`config.mk`:
```
export PLATFORM = ihp-sg13g2
export DESIGN_NAME = imem_stream_loader
export DESIGN_NICKNAME = d
export VERILOG_FILES = /design/src/rtl/imem_stream_loader.sv
export SDC_FILE = /design/constraint.sdc
export NUM_CORES = 1
export LEC_CHECK = 0
export CORE_MARGIN = 20
export CORE_UTILIZATION = 56
export CTS_CLUSTER_DIAMETER = 200
export DETAILED_ROUTE_END_ITERATION = 8
export DONT_BUFFER_PORTS = 1
export GPL_TIMING_DRIVEN = 0
export PLACE_DENSITY = 0.78
export SLEW_MARGIN = 40
export SYNTH_ARGS = -nofsm -noshare
export SYNTH_HDL_FRONTEND = slang
export SYNTH_SLANG_ARGS = --single-unit
```
`constraint.sdc`:
```
create_clock -name clk -period 1.3 [get_ports clk]
set_input_delay 0.065 -clock clk [delete_from_list [all_inputs] [get_ports clk]]
set_output_delay 0.065 -clock clk [all_outputs]
set_load 0.01 [all_outputs]
```
`src/rtl/imem_stream_loader.sv`:
```
// ---------------------------------------------------------------------------
// imem_stream_loader
//
// Streams a program into the byte-wide MIPS instruction memory and then
// sequences the CPU out of reset. Instruction words arrive on a valid/ready
// stream and are written big-endian (most significant byte at the lowest
// address), one byte per clock. Words that would run past the end of the
// memory are accepted and discarded, and this is flagged on `overflow`. Once
// the last word has been written, the CPU reset is held for SETTLE_CYCLES.
// The CPU is then released for one cycle with enable low, and after that it
// is enabled, either indefinitely (RUN_CYCLES = 0) or for exactly RUN_CYCLES
// cycles.
//
// Parameters
//   ADDR_WIDTH    byte address width of the instruction memory
//   DATA_WIDTH    stream word width, a multiple of 8 (BPW = DATA_WIDTH/8)
//   BASE_ADDR     first byte address written, BPW-aligned
//   SETTLE_CYCLES cycles cpu_rst_n stays low after the last write (>= 1)
//   RUN_CYCLES    CPU enable budget in cycles, 0 = unlimited
//
// Ports
//   clk, rst      clock and synchronous active-high reset
//   start         one-cycle pulse; begins a load from IDLE, RUN or HALT
//   s_valid/s_ready/s_data/s_last   instruction word stream
//   mem_we/mem_addr/mem_wdata       instruction memory byte write port
//   cpu_rst_n, cpu_enable           CPU control
//   load_done     high from SETTLE entry until the next load or reset
//   run_done      high while halted after the run budget expires
//   overflow      sticky: a word was dropped beyond the memory end
//   words_loaded  number of words actually written in this load
// ---------------------------------------------------------------------------
module imem_stream_loader #(
  parameter int ADDR_WIDTH    = 11,
  parameter int DATA_WIDTH    = 32,
  parameter int BASE_ADDR     = 0,
  parameter int SETTLE_CYCLES = 4,
  parameter int RUN_CYCLES    = 0
) (
  input  logic                  clk,
  input  logic                  rst,
  input  logic                  start,
  input  logic                  s_valid,
  output logic                  s_ready,
  input  logic [DATA_WIDTH-1:0] s_data,
  input  logic                  s_last,
  output logic                  mem_we,
  output logic [ADDR_WIDTH-1:0] mem_addr,
  output logic [7:0]            mem_wdata,
  output logic                  cpu_rst_n,
  output logic                  cpu_enable,
  output logic                  load_done,
  output logic                  run_done,
  output logic                  overflow,
  output logic [ADDR_WIDTH:0]   words_loaded
);

  localparam int BPW = DATA_WIDTH / 8;
  localparam int KW  = (BPW > 1) ? $clog2(BPW) : 1;
  // The pointer carries one extra bit so that it can point one past the
  // final byte (a completely full memory) without wrapping back to zero.
  localparam int PW  = ADDR_WIDTH + 1;

  localparam logic [PW-1:0] BASE_P      = PW'(BASE_ADDR);
  localparam logic [PW:0]   MEM_BYTES   = (PW+1)'(1) << ADDR_WIDTH;
  localparam logic [KW-1:0] K_LAST      = KW'(BPW - 1);
  localparam logic [31:0]   SETTLE_LAST = 32'(SETTLE_CYCLES - 1);
  localparam logic [31:0]   RUN_LAST    = 32'(RUN_CYCLES - 1);

  typedef enum logic [2:0] {
    S_IDLE,
    S_ACCEPT,
    S_WRITE,
    S_SETTLE,
    S_RELEASE,
    S_RUN,
    S_HALT
  } state_t;

  state_t state_q, state_d;

  logic [PW-1:0]         ptr_q;
  logic [KW-1:0]         k_q;
  logic [31:0]           cnt_q;
  logic [PW-1:0]         words_q;
  logic                  ovf_q;

  // Captured stream word (stage p0: between handshake and byte writes).
  logic [DATA_WIDTH-1:0] word_p0;
  logic                  last_p0;
  logic                  drop_p0;

  logic                  load_init;
  logic                  handshake;
  logic                  word_end;
  logic                  too_far;

  // Byte lane k of a word, counted from the most significant end.
  function automatic logic [7:0] byte_lane(input logic [DATA_WIDTH-1:0] w,
                                           input logic [KW-1:0]         idx);
    logic [DATA_WIDTH-1:0] sh;
    sh = w << {idx, 3'b000};
    return sh[DATA_WIDTH-1 -: 8];
  endfunction

  // Next state, strobes and decoded outputs.
  always_comb begin
    state_d      = state_q;
    load_init    = 1'b0;
    handshake    = 1'b0;
    word_end     = 1'b0;
    s_ready      = 1'b0;
    mem_we       = 1'b0;
    cpu_rst_n    = 1'b0;
    cpu_enable   = 1'b0;
    load_done    = 1'b0;
    run_done     = 1'b0;
    mem_addr     = ptr_q[ADDR_WIDTH-1:0] + ADDR_WIDTH'(k_q);
    mem_wdata    = byte_lane(word_p0, k_q);
    overflow     = ovf_q;
    words_loaded = words_q;
    // A word fits only if all of its bytes lie below the memory end.
    too_far      = ({1'b0, ptr_q} + (PW+1)'(BPW)) > MEM_BYTES;

    unique case (state_q)
      S_IDLE: begin
        if (start) begin
          state_d   = S_ACCEPT;
          load_init = 1'b1;
        end
      end
      S_ACCEPT: begin
        s_ready = 1'b1;
        if (s_valid) begin
          state_d   = S_WRITE;
          handshake = 1'b1;
        end
      end
      S_WRITE: begin
        mem_we = ~drop_p0;
        if (k_q == K_LAST) begin
          word_end = 1'b1;
          state_d  = last_p0 ? S_SETTLE : S_ACCEPT;
        end
      end
      S_SETTLE: begin
        load_done = 1'b1;
        if (cnt_q == SETTLE_LAST) state_d = S_RELEASE;
      end
      S_RELEASE: begin
        load_done = 1'b1;
        cpu_rst_n = 1'b1;
        state_d   = S_RUN;
      end
      S_RUN: begin
        load_done  = 1'b1;
        cpu_rst_n  = 1'b1;
        cpu_enable = 1'b1;
        if (start) begin
          state_d   = S_ACCEPT;
          load_init = 1'b1;
        end else if (RUN_CYCLES != 0 && cnt_q == RUN_LAST) begin
          state_d = S_HALT;
        end
      end
      S_HALT: begin
        load_done = 1'b1;
        cpu_rst_n = 1'b1;
        run_done  = 1'b1;
        if (start) begin
          state_d   = S_ACCEPT;
          load_init = 1'b1;
        end
      end
      default: state_d = S_IDLE;
    endcase
  end

  // Control registers.
  always_ff @(posedge clk) begin
    if (rst) begin
      state_q <= S_IDLE;
      ptr_q   <= BASE_P;
      k_q     <= '0;
      cnt_q   <= '0;
      words_q <= '0;
      ovf_q   <= 1'b0;
      last_p0 <= 1'b0;
      drop_p0 <= 1'b0;
    end else begin
      state_q <= state_d;

      // The shared cycle counter restarts on every state change, so it
      // measures time spent in SETTLE and in RUN.
      if (state_d != state_q) cnt_q <= '0;
      else                    cnt_q <= cnt_q + 32'd1;

      if (load_init) begin
        ptr_q   <= BASE_P;
        words_q <= '0;
        ovf_q   <= 1'b0;
      end

      if (handshake) begin
        last_p0 <= s_last;
        // Once a word has been dropped, every later word in the load is
        // dropped too, even if it would otherwise fit.
        drop_p0 <= ovf_q | too_far;
        k_q     <= '0;
      end else if (state_q == S_WRITE) begin
        k_q <= k_q + KW'(1);
      end

      if (word_end) begin
        if (drop_p0) begin
          ovf_q <= 1'b1;
        end else begin
          ptr_q   <= ptr_q + PW'(BPW);
          words_q <= words_q + PW'(1);
        end
      end
    end
  end

  // Stage p0 data capture (no reset on data).
  always_ff @(posedge clk) begin
    if (handshake) word_p0 <= s_data;
  end

endmodule

```
## Word level (Yosys, flattened, before mapping)

Index checks and enable logic that the tools add are counted.

- Register bits after elaboration: 96
- Output and inout bits: 38
- Memories: 0
- Bits of input ports: 37
- Bits in read-only memories: 0
- Latch bits: 0
- RAM bits: 0
- Logic and storage cells: 61

- Order comparisons: 1
- Shift operators: 1
- Bitwise logic cells: 2
- Multiply operators: 0
- Eq/ne operators: 9
- $add $sub $neg: 6
- Muxes and demuxes: 27
- Div/mod/pow operators: 0
- Reductions and logical operators: 6

Operators with widths:

| operator | count |
|---|---|
| two-way mux 12 bit | 6 |
| adder 32 x 1 -> 32 bit (second input constant) | 1 |
| equality test 32 x 2 -> 1 bit (second input constant) | 1 |
| left shift 32 x 5 -> 32 bit | 1 |
| two-way mux 1 bit | 15 |
| case mux 3 bit (5 select lines) | 1 |
| adder 12 x 3 -> 13 bit (second input constant) | 1 |
| greater-than comparator 13 x 12 -> 1 bit (second input constant) | 1 |
| adder 12 x 1 -> 12 bit (second input constant) | 1 |
| adder 12 x 3 -> 12 bit (second input constant) | 1 |
| two-way mux 3 bit | 4 |
| adder 11 x 2 -> 11 bit | 1 |
| equality test 3 bit (second input constant) | 3 |
| equality test 3 x 2 -> 1 bit (second input constant) | 2 |
| OR reduction 3 bit | 2 |
| OR reduction 2 bit | 2 |
| OR reduction 4 bit | 1 |
| equality test 3 x 1 -> 1 bit (second input constant) | 1 |
| logical NOT 3 bit | 1 |
| inequality test 3 bit | 1 |
| adder 2 x 1 -> 2 bit (second input constant) | 1 |
| equality test 2 bit (second input constant) | 1 |
| two-way mux 2 bit | 1 |
| inverter 1 bit | 1 |
| OR 1 bit | 1 |

## Logic depth before layout (Yosys ltp)

Gate-level depths: netlist (run 1).

- Depth after elaboration: 6
- Gate-level depth with buffers: 9
- Depth with buffers taken out: 5

## Least setup slack after synthesis (run 1)

Ideal clock, no wire load.

- Path kind: register -> register
- From: register state_q[0]
- To: register words_q[11], in the netlist words_loaded[11]
- Data required time: 1.179 ns
- Setup slack: 0.049 ns
- Data arrival time: 1.130 ns
- Buffers on the path: 1
- Period minus slack after synthesis: 1.251 ns
- Cell stages (with the launch flop): 7
- Setup time: 0.121 ns
- Path through: dfrbpq_1 -> buf_16 -> nand2b_2 -> nor4_2 -> nand3_1 -> or3_1 -> a21oi_2

- Word-level cells in the longest chain between the ends: 6
- Elaborated cells on any way between the ends: 10
- Those cells by class: eq/ne: 3; mux: 5; reduce/logical: 2

Ends and longest elaborated chain:

| element | RTL line | source |
|---|---|---|
| from (decl) | 79 | `state_t state_q, state_d;` |
| from (signal assigned) | 190 | `state_q <= state_d;` |
| equality test 3 bit / logical NOT 3 bit (equally long branches) | 124 | `unique case (state_q)` |
| OR reduction 3 bit (no line) | -- |  |
| two-way mux 1 bit | -- |  |
| two-way mux 12 bit | 197 | `if (load_init) begin` |
| two-way mux 12 bit | 214 | `if (drop_p0) begin` |
| two-way mux 12 bit (*) | 213 | `if (word_end) begin` |
| to (signal assigned) | 218 | `words_q <= words_q + PW'(1);` |
| to (decl) | 84 | `logic [PW-1:0] words_q;` |

Every way passes the cells marked *; elsewhere a longest branch is shown, timed or not.
A chain may end at the register's enable or synchronous reset.

## Final worst setup path (run 1)

- From: register cnt_q[11]
- To: register cnt_q[4]

- Word-level cells in the longest chain between the ends: 5

Ends and longest elaborated chain:

| element | RTL line | source |
|---|---|---|
| from (decl) | 83 | `logic [31:0] cnt_q;` |
| from (signal assigned) | 195 | `else cnt_q <= cnt_q + 32'd1;` |
| equality test 32 x 2 -> 1 bit | 147 | `if (cnt_q == SETTLE_LAST) state_d = S_RELEASE;` |
| two-way mux 3 bit | 147 |  |
| case mux 3 bit (5 select lines) | 124 |  |
| inequality test 3 bit | 194 | `if (state_d != state_q) cnt_q <= '0;` |
| OR reduction 2 bit (no line) | -- |  |

No other way between the ends.

==> results of run 1 <==
cells in the final DEF, fill, tap and decap left out, types with 8 or more instances in the layout:
cell           netlist  routed
buf_1               21      79
nor2_2               0      33
dfrbpq_1            96      70
nand4_1             21      21
inv_1                9       9
a21oi_1             16      13
dfrbpq_2             0      26
xor2_1              37      37
dlygate4sd3_1        0      35
buf_2                8      17
buf_16               2       9
mux2_1              32      32
nand2_1             30      24
and2_1              10       9
nand3_1             27      27
tiehi                1      96
mux4_1               8       8
buf_8                3      41
or2_1                8       8
nor4_2               3       9
xnor2_1             21      21
nor3_1              10       8
nor2_1              56      23
critical path, stage by stage (launching register included):
cell and delay (ns):
dfrbpq_2 0.20, nor4_2 0.17, nand4_1 0.16, buf_2 0.12, nor4_2 0.15, or3_2 0.21, buf_8 0.11, buf_16 0.07
nor2_2 0.03
power breakdown:
part           switching, W  internal (W)
clock network      0.000704      0.000928
registers          0.000131       0.00446
logic              0.000306      0.000514
total               0.00114       0.00590
final timing paths:
kind / slack (ns) / end / startpoint
max: -0.04 / cnt_q[4] / cnt_q[11]
min: -0.01 / state_q[1] / s_valid
max reg2reg: -0.04 / cnt_q[4] / cnt_q[11]
min reg2reg: 0.31 / last_p0 / last_p0
stage by stage:
step / hold slack, ns / total power [W] / TNS (ns) / instance area [sq um]
floorplan: 0.171 / 0.00503 / 0 / 9700
global placement: 0.182 / 0.00513 / -7.23 / 9700
detailed placement: 0.186 / 0.00518 / -31.64 / 9850
CTS: 0.00699 / 0.00696 / -1.37 / 11600
global route: 0.0124 / 0.00726 / -4.93 / 12300
finish: -0.0122 / 0.00704 / -1.15 / 12300
metal layers:
layer | share of wire [%] | up-vias
Metal2 | 56 | 1859
Metal1 | - | 2090
Metal5 | 0 | -
Metal3 | 39 | 109
Metal4 | 4.8 | 0
kinds of logic after synthesis:
family | synth area share, %
buffers and inverters | 5.15
AO/OA/AOI/OAI | 3.06
XOR/XNOR | 9.34
multiplexers | 9.82
flip-flops | 52.2
other | 0.0805
AND/OR/NAND/NOR | 20.4
what timing repair did:
action / CTS / global route
hold endpoints to repair: 38 / 0
pin swaps: 57 / 47
endpoints found under the setup margin: 108 / 90
hold buffers: 35 / 0
gates cloned: 0 / 0
setup buffers: 40 / 45
gates resized for setup: 112 / 61
state kept, by name (all words and copies together) (netlist names):
register	cells
k_q	2
word_p0	32
words_loaded	12
last_p0	1
cnt_q	32
drop_p0	1
overflow	1
ptr_q	12
state_q	3
cell type report:
class / count / area share [%]
buffer: 26 / 3.45
clock buffer: 17 / 3.18
inverter: 9 / 0.398
multi-input combinational: 327 / 33.2
sequential: 96 / 38.6
tie: 96 / 5.66
timing repair buffer: 141 / 15.5
==> results.cfg, run 1 <==
[outcome]
status = finished with violations
violations = hold timing, fanout limit, setup timing

[worst_setup_path]
crit_fanout = 8
r2r_cells = 8
cp_data_required_time_ns = 1.52
cp.arrival_ns = 1.56
cp-start-kind = flip-flop
crit_path_end_kind = flip-flop
crit_type = reg2reg

[logic_synthesis]
synth_flop_cell = dfrbpq_1
seq_area_frac_synth_pct = 52.2
ys_types = 35
synthCells = 469
syn_area_sq_um = 9010
synth.most_common_cell = dfrbpq_1
yosysTopAreaCell = dfrbpq_1
synth_seq_cells = 96
synthTopCellsByArea = dfrbpq_1, mux2_1, xor2_1
synth_top_area_share_pct = 52.2
yosysWarnings = 1
avgSynthCellArea_sq_um = 19.2
synthTopCellsByCount = dfrbpq_1, nor2_1, xor2_1

[drt]
postRouteAntennaNets = 0
viasPerCell = 5.70
vias = 4058
wl_metal4_um = 887
first_pass_iters = 4
first_iter_violations = 190
wl_metal3_um = 7210
drt_wl_total_um = 18600
wl_per_cell_um = 26.1
wl_metal2_um = 10500
drc = 0

[final_layout]
area_delta_synth_final_pct = 36.5
seq_area_sq_um = 4750
nNetsFinal = 751
multi_input_area_sq_um = 4090
instances_no_fill = 712
final_core_util_pct = 80.6
layout-drive-gt1-share_pct = 22.2
fillers = 502
diodes = 0

[timing]
final.period_utilization_pct = 103
tightest_slew_ns = 0.239
slew_viol_final = 0
drv_fanout = 1
max_freq_mhz = 744
relSlewSlack_pct = 90.5
worst_hold_slack_ns = -0.0122
min_period_ns = 1.34
finalSetupViolCount = 33
finalClockSkew_ns = 0.00403
hold_viol = 1
setup_ws_ns = -0.0445
rsz0062_at_grt = true

[global_routing]
use_metal3_pct = 11.7
grt_usage_pct = 8.27
grt_max_degree = 17
grt_pass1_wl_um = 26500
first_global_vias = 3957
busiest_layer = Metal2
gr-total-overflow = 0
antenna_found_initial = 0
metal2_usage_pct = 22.6
use_metal4_pct = 0

[min_path]
hold_class = in2reg
whs_path_depth = 3

[power]
vdd_drop_max_uv = 12900
p_leak_nw = 302
power_density_nw_per_um2 = 572

[clock_network]
htree_num_levels = 4
cts_inserted_buffers = 17
clock_sinks = 96
clk_latency_ns = 0.34
root_buffer = buf_4
cts.clk_slew.worst_paths_ns = 0.04
cts_tree = built
clk_path_buf_depth = 2

[floorplanning]
core_region_area_sq_um = 15300
chipHeight_um = 167
start_util_pct = 59.0
io_pins = 75
std_cell_rows = 32
die_w_um = 167
num_tap_cells = 0
dieArea_sq_um = 27800

[place]
io_buffers = 0
dp_hpwl_um = 11800
place_congestion = 0.556
dp_slack_ns = -0.597
dp.cells = 585

[job]
max_cap_viol_count = 0
(Power assumes the default switching activity.)
==> run 2: changes to the inputs <==
--- a/config.mk
+++ b/config.mk
@@ -5,9 +5,7 @@
 export SDC_FILE = /design/constraint.sdc
 export NUM_CORES = 1
 export LEC_CHECK = 0
-export CORE_MARGIN = 20
 export CORE_UTILIZATION = 56
-export CTS_CLUSTER_DIAMETER = 200
 export DETAILED_ROUTE_END_ITERATION = 8
 export DONT_BUFFER_PORTS = 1
 export GPL_TIMING_DRIVEN = 0
==> run 2 against run 1 <==
- the flow finishes with violations (fanout limit, setup timing)
- register-to-register slack got worse by 0.02 ns
- via count up 2.6%
- combinational power grew 1%
- sequential power barely moved
- clock-buffer cell count unchanged
- global-route usage increased by 0.70 points
- largest cell class unchanged
==> results.cfg, run 2 (synthesized netlist as in run 1, its figures left out) <==
[outcome]
status = finished with violations
violations = fanout limit, setup timing

[worst_setup_path]
worstReg2RegStart = cnt_q[3]
cp.arrival_ns = 1.58
crit_type = reg2reg
cp_data_required_time_ns = 1.51
r2r_cells = 7
crit_path_end_kind = flip-flop
path_cells = nand4_1 > buf_2 > nor4_2 > buf_2 > nand4_1 > xor2_1 > nor2_2
cp-start-kind = flip-flop
reg2reg_to = cnt_q[19]
cp-endpoint = cnt_q[19]
cp-startpoint = cnt_q[3]
reg2reg_slack_ns = -0.07
critPathSlowestCell = dfrbpq_2
cpPeakStageDelay_ns = 0.21
crit_fanout = 4

[clock_network]
clk_path_buf_depth = 2
root_buffer = buf_4
cts_inserted_buffers = 17
clock_sinks = 96
cts_tree = built
htree_num_levels = 4
clk_latency_ns = 0.33
cts.clk_slew.worst_paths_ns = 0.04

[drt]
first_iter_violations = 295
wl_per_cell_um = 26.3
postRouteAntennaNets = 0
drt_wl_total_um = 18900
viasPerCell = 5.78
drc = 0
first_pass_iters = 5
vias = 4164

[final_layout]
layout-drive-gt1-share_pct = 21.5
top_regs = cnt_q (32), word_p0 (32)
nNetsFinal = 759
design_area_sq_um = 12300
fillers = 570
final_common_cell = tiehi
layout_common_cells = tiehi, buf_1, dfrbpq_1
area_delta_synth_final_pct = 37.0
diodes = 0

[floorplanning]
start_util_pct = 57.2
num_tap_cells = 0
die_w_um = 162
dieArea_sq_um = 26200
io_pins = 75
core_region_area_sq_um = 15700
std_cell_rows = 33
chipHeight_um = 162

[timing]
min_period_ns = 1.37
drv_fanout = 1
finalClockSkew_ns = 0.00599
rsz0062_at_grt = true
final.period_utilization_pct = 105
relSlewSlack_pct = 90.8
tightest_slew_ns = 0.230
hold_viol = 0
finalSetupViolCount = 35
slew_viol_final = 0
setup_ws_ns = -0.0652
max_freq_mhz = 733

[power]
vdd_drop_max_uv = 11100
power_density_nw_per_um2 = 571
power_w = 0.00705
p_leak_nw = 322

[place]
place_congestion = 0.502
dp_hpwl_um = 11500
place_area_sq_um = 9850
io_buffers = 0
dp_slack_ns = -0.611

[global_routing]
antenna_found_initial = 0
grt_max_degree = 17
gr-total-overflow = 0
grt_usage_pct = 8.97
grt_pass1_wl_um = 26900
first_global_vias = 3934

[min_path]
hold_class = in2reg

[job]
max_cap_viol_count = 0
## run 2: cell count changes in the layout (fill, tap and decap cells not counted), sizes merged
cell  change
buf       +8
## run 2: timing repair
item,4_1_cts,5_1_grt
hold endpoints to repair,37,0
pin swaps,53,43
resized for setup,126,54
hold buffers,35,0
endpoints found under the setup margin,109,87
setup buffers,53,51
## run 2: report_power, final
group | internal [W] | switching [W] | total, W
sequential | 0.00446 | 0.000132 | 0.00459
combinational | 0.000511 | 0.000316 | 0.000828
clock | 0.000928 | 0.000707 | 0.00163
total | 0.00590 | 0.00116 | 0.00705
## run 2: area by class of cell
| type | count | area [sq um] | area share (%) |
|---|---|---|---|
| Sequential cell | 96 | 4760 | 38.5 |
| Multi-Input combinational cell | 327 | 4120 | 33.3 |
| Timing Repair Buffer | 152 | 1940 | 15.7 |
| Tie cell | 96 | 697 | 5.64 |
| Buffer | 23 | 394 | 3.19 |
| Clock buffer | 17 | 392 | 3.17 |
| Inverter | 9 | 49.0 | 0.397 |
## run 2: worst min path at each step
stage	startpoint	to	slack, ns	depth (start not counted)
CTS	s_valid	state_q[1]	0.0006	4
global placement	s_last	last_p0	0.18	2
detailed placement	s_last	last_p0	0.18	2
global route	s_valid	last_p0	0.02	4
finish	s_valid	last_p0	0.05	4
floorplan	s_last	last_p0	0.17	2
## run 2: stage by stage
stage | cells | TNS [ns] | hold WS [ns] | utilization, %
after floorplan | 564 | 0 | 0.171 | -
after global placement | 564 | -8.53 | 0.179 | 61.6
after detailed placement | 585 | -34.78 | 0.178 | 62.6
after CTS | 684 | -0.602 | 0.000553 | 74.8
after global routing | 720 | -3.48 | 0.0159 | 78.4
final | 720 | -0.951 | 0.0452 | 78.4
## run 2: worst max-delay path, delay by kind of cell (launching register included)
family | cells | cell delay (ns)
buffers and inverters | 2 | 0.28
xor gates and xnor gates | 1 | 0.16
DFF | 1 | 0.21
and+or+nand+nor | 4 | 0.60
## run 2: metal layers
metal / vias to the layer above / GRT usage [%] / wire length [um]
Metal2: 1901 / 25.0 / 10900
Metal5: - / 0 / 34
Metal4: 7 / 0 / 894
Metal3: 148 / 12.4 / 7030
Metal1: 2108 / - / -
==> run 3: changes to the inputs <==
--- a/config.mk
+++ b/config.mk
@@ -5,11 +5,11 @@
 export SDC_FILE = /design/constraint.sdc
 export NUM_CORES = 1
 export LEC_CHECK = 0
-export CORE_UTILIZATION = 56
+export CORE_UTILIZATION = 60
 export DETAILED_ROUTE_END_ITERATION = 8
 export DONT_BUFFER_PORTS = 1
 export GPL_TIMING_DRIVEN = 0
-export PLACE_DENSITY = 0.78
+export PLACE_DENSITY = 0.79
 export SLEW_MARGIN = 40
 export SYNTH_ARGS = -nofsm -noshare
 export SYNTH_HDL_FRONTEND = slang
==> constraint.sdc (replaced) <==
create_clock -name clk -period 1.7 [get_ports clk]
set_input_delay 0.085 -clock clk [delete_from_list [all_inputs] [get_ports clk]]
set_output_delay 0.085 -clock clk [all_outputs]
set_load 0.01 [all_outputs]
==> run 3 against run 2 <==
- first-iteration DRC count down 26%
- register-to-register slack better by 0.18 ns
- clock skew shrank 0.00096 ns
- utilization down 4.4 points
- maximum frequency is 14% lower
- critical path type unchanged
- the run ends with fanout limit unresolved
==> results.cfg, run 3 (synthesized netlist as in run 1, its figures left out) <==
[outcome]
status = finished with violations
violations = fanout limit

[place]
place_congestion = 0.499
place_area_sq_um = 9850
io_buffers = 0
dp_hpwl_um = 11800

[worst_setup_path]
cp_top_family = simple AND/OR/NAND/NOR gates
crit_buf_inv = 4
cpPeakStageDelay_ns = 0.21
cp-start-kind = flip-flop
cp.arrival_ns = 1.79
path_cells = buf_16 > buf_1 > nand2b_2 > nor3_2 > buf_1 > buf_2 > nand3_1 > or2_1 > a21oi_1
critPathSlowestCell = dfrbpq_1
path_common_cell = buf_1
crit_fanout = 8
crit_path_end_kind = flip-flop
cp_data_required_time_ns = 1.91
crit_type = reg2reg

[timing]
relSlewSlack_pct = 82.7
tightest_slew_ns = 0.434
final.period_utilization_pct = 93.0
finalClockSkew_ns = 0.00503
hold_viol = 0
finalSetupViolCount = 0
max_freq_mhz = 633
drv_fanout = 1
slew_viol_final = 0
min_period_ns = 1.58

[power]
p_leak_nw = 314
power_density_nw_per_um2 = 480
power_w = 0.00525
vdd_drop_max_uv = 10400

[clock_network]
cts.clk_slew.worst_paths_ns = 0.04
clock_sinks = 96
htree_num_levels = 4
clk_path_buf_depth = 2
cts_inserted_buffers = 17
root_buffer = buf_4
clk_latency_ns = 0.34
cts_tree = built

[floorplanning]
dieArea_sq_um = 24800
start_util_pct = 61.1
io_pins = 75
num_tap_cells = 0
chipHeight_um = 158
core_region_area_sq_um = 14700
std_cell_rows = 32
die_w_um = 158

[final_layout]
design_area_sq_um = 10900
diodes = 0
layout-drive-gt1-share_pct = 9.18
area_delta_synth_final_pct = 21.2
fillers = 612
layout_common_cells = dfrbpq_1, tiehi, nor2_1
final_core_util_pct = 74.1
nNetsFinal = 682
top_regs = cnt_q (32), word_p0 (32)

[global_routing]
grt_usage_pct = 9.04
gr-total-overflow = 0
grt_max_degree = 17
first_global_vias = 3814
grt_pass1_wl_um = 25200
antenna_found_initial = 0

[drt]
wl_per_cell_um = 24.6
first_pass_iters = 4
drt_wl_total_um = 15800
first_iter_violations = 218
drc = 0
viasPerCell = 5.70
postRouteAntennaNets = 0
vias = 3668

[min_path]
hold_class = in2reg

[job]
max_cap_viol_count = 0
-- run 3: changes by cell type in the layout (fill, tap and decap cells not counted), moves of 7 or more --
cell      previous run  this run
buf_1               95        35
dfrbpq_1            66        96
dfrbpq_2            30         0
buf_2               14        21
buf_16              10         2
nor2_1              29        55
nor2_2              27         1
buf_8               37        19
-- run 3: final cells by class --
class	count	area, sq um	share of cell area [%]
Inverter	9	49.0	0.449
Tie cell	96	697	6.38
Clock buffer	17	392	3.59
Buffer	36	415	3.80
Timing Repair Buffer	62	791	7.24
Sequential cell	96	4700	43.1
Multi-Input combinational cell	327	3880	35.5
-- run 3: stage by stage --
stage	std cells	hold slack, ns	setup TNS, ns	worst slack, ns
final	643	0.0138	0	0.119
after global routing	643	0.00180	-0.00380	-0.00281
after CTS	637	0.00719	0	0.00806
after detailed placement	585	0.203	-3.69	-0.158
after global placement	564	0.200	0	0.275
after floorplan	564	0.191	0	0.449
-- run 3: final timing paths --
check,start,to,slack (ns),cells after the start
worst min-delay path,s_valid,state_q[1],0.01,4
worst max-delay path,state_q[0],ptr_q[8],0.12,9
worst max register to register,state_q[0],ptr_q[8],0.12,9
worst min register to register,last_p0,last_p0,0.30,2
-- run 3: repair_timing --
| action | CTS | global route |
|---|---|---|
| gates resized for setup | 7 | 12 |
| hold buffers | 35 | 0 |
| hold endpoints to repair | 36 | 0 |
| pin swaps | 0 | 5 |
| setup endpoints to repair | 33 | 63 |
| setup buffers | 0 | 6 |
-- run 3: report_power, final --
group,total [W],switching (W),internal [W]
Combinational,0.000497,0.000202,0.000295
Sequential,0.00350,0.000100,0.00340
Clock,0.00125,0.000535,0.000710
-- run 3: worst reg2reg max path: stages, from the launching register on --
cell      delay [ns]
dfrbpq_1        0.21
buf_16          0.09
buf_1           0.13
nand2b_2        0.19
nor3_2          0.16
buf_1           0.13
buf_2           0.14
nand3_1         0.16
or2_1           0.16
a21oi_1         0.08
-- run 3: layer usage --
layer	up-vias	share of wire (%)	global-route usage, %	routed length, um
Metal5	-	0	0	0
Metal4	0	1.6	0.0552	261
Metal3	60	38	12.1	6020
Metal2	1663	60	25.5	9540
Metal1	1945	-	-	-
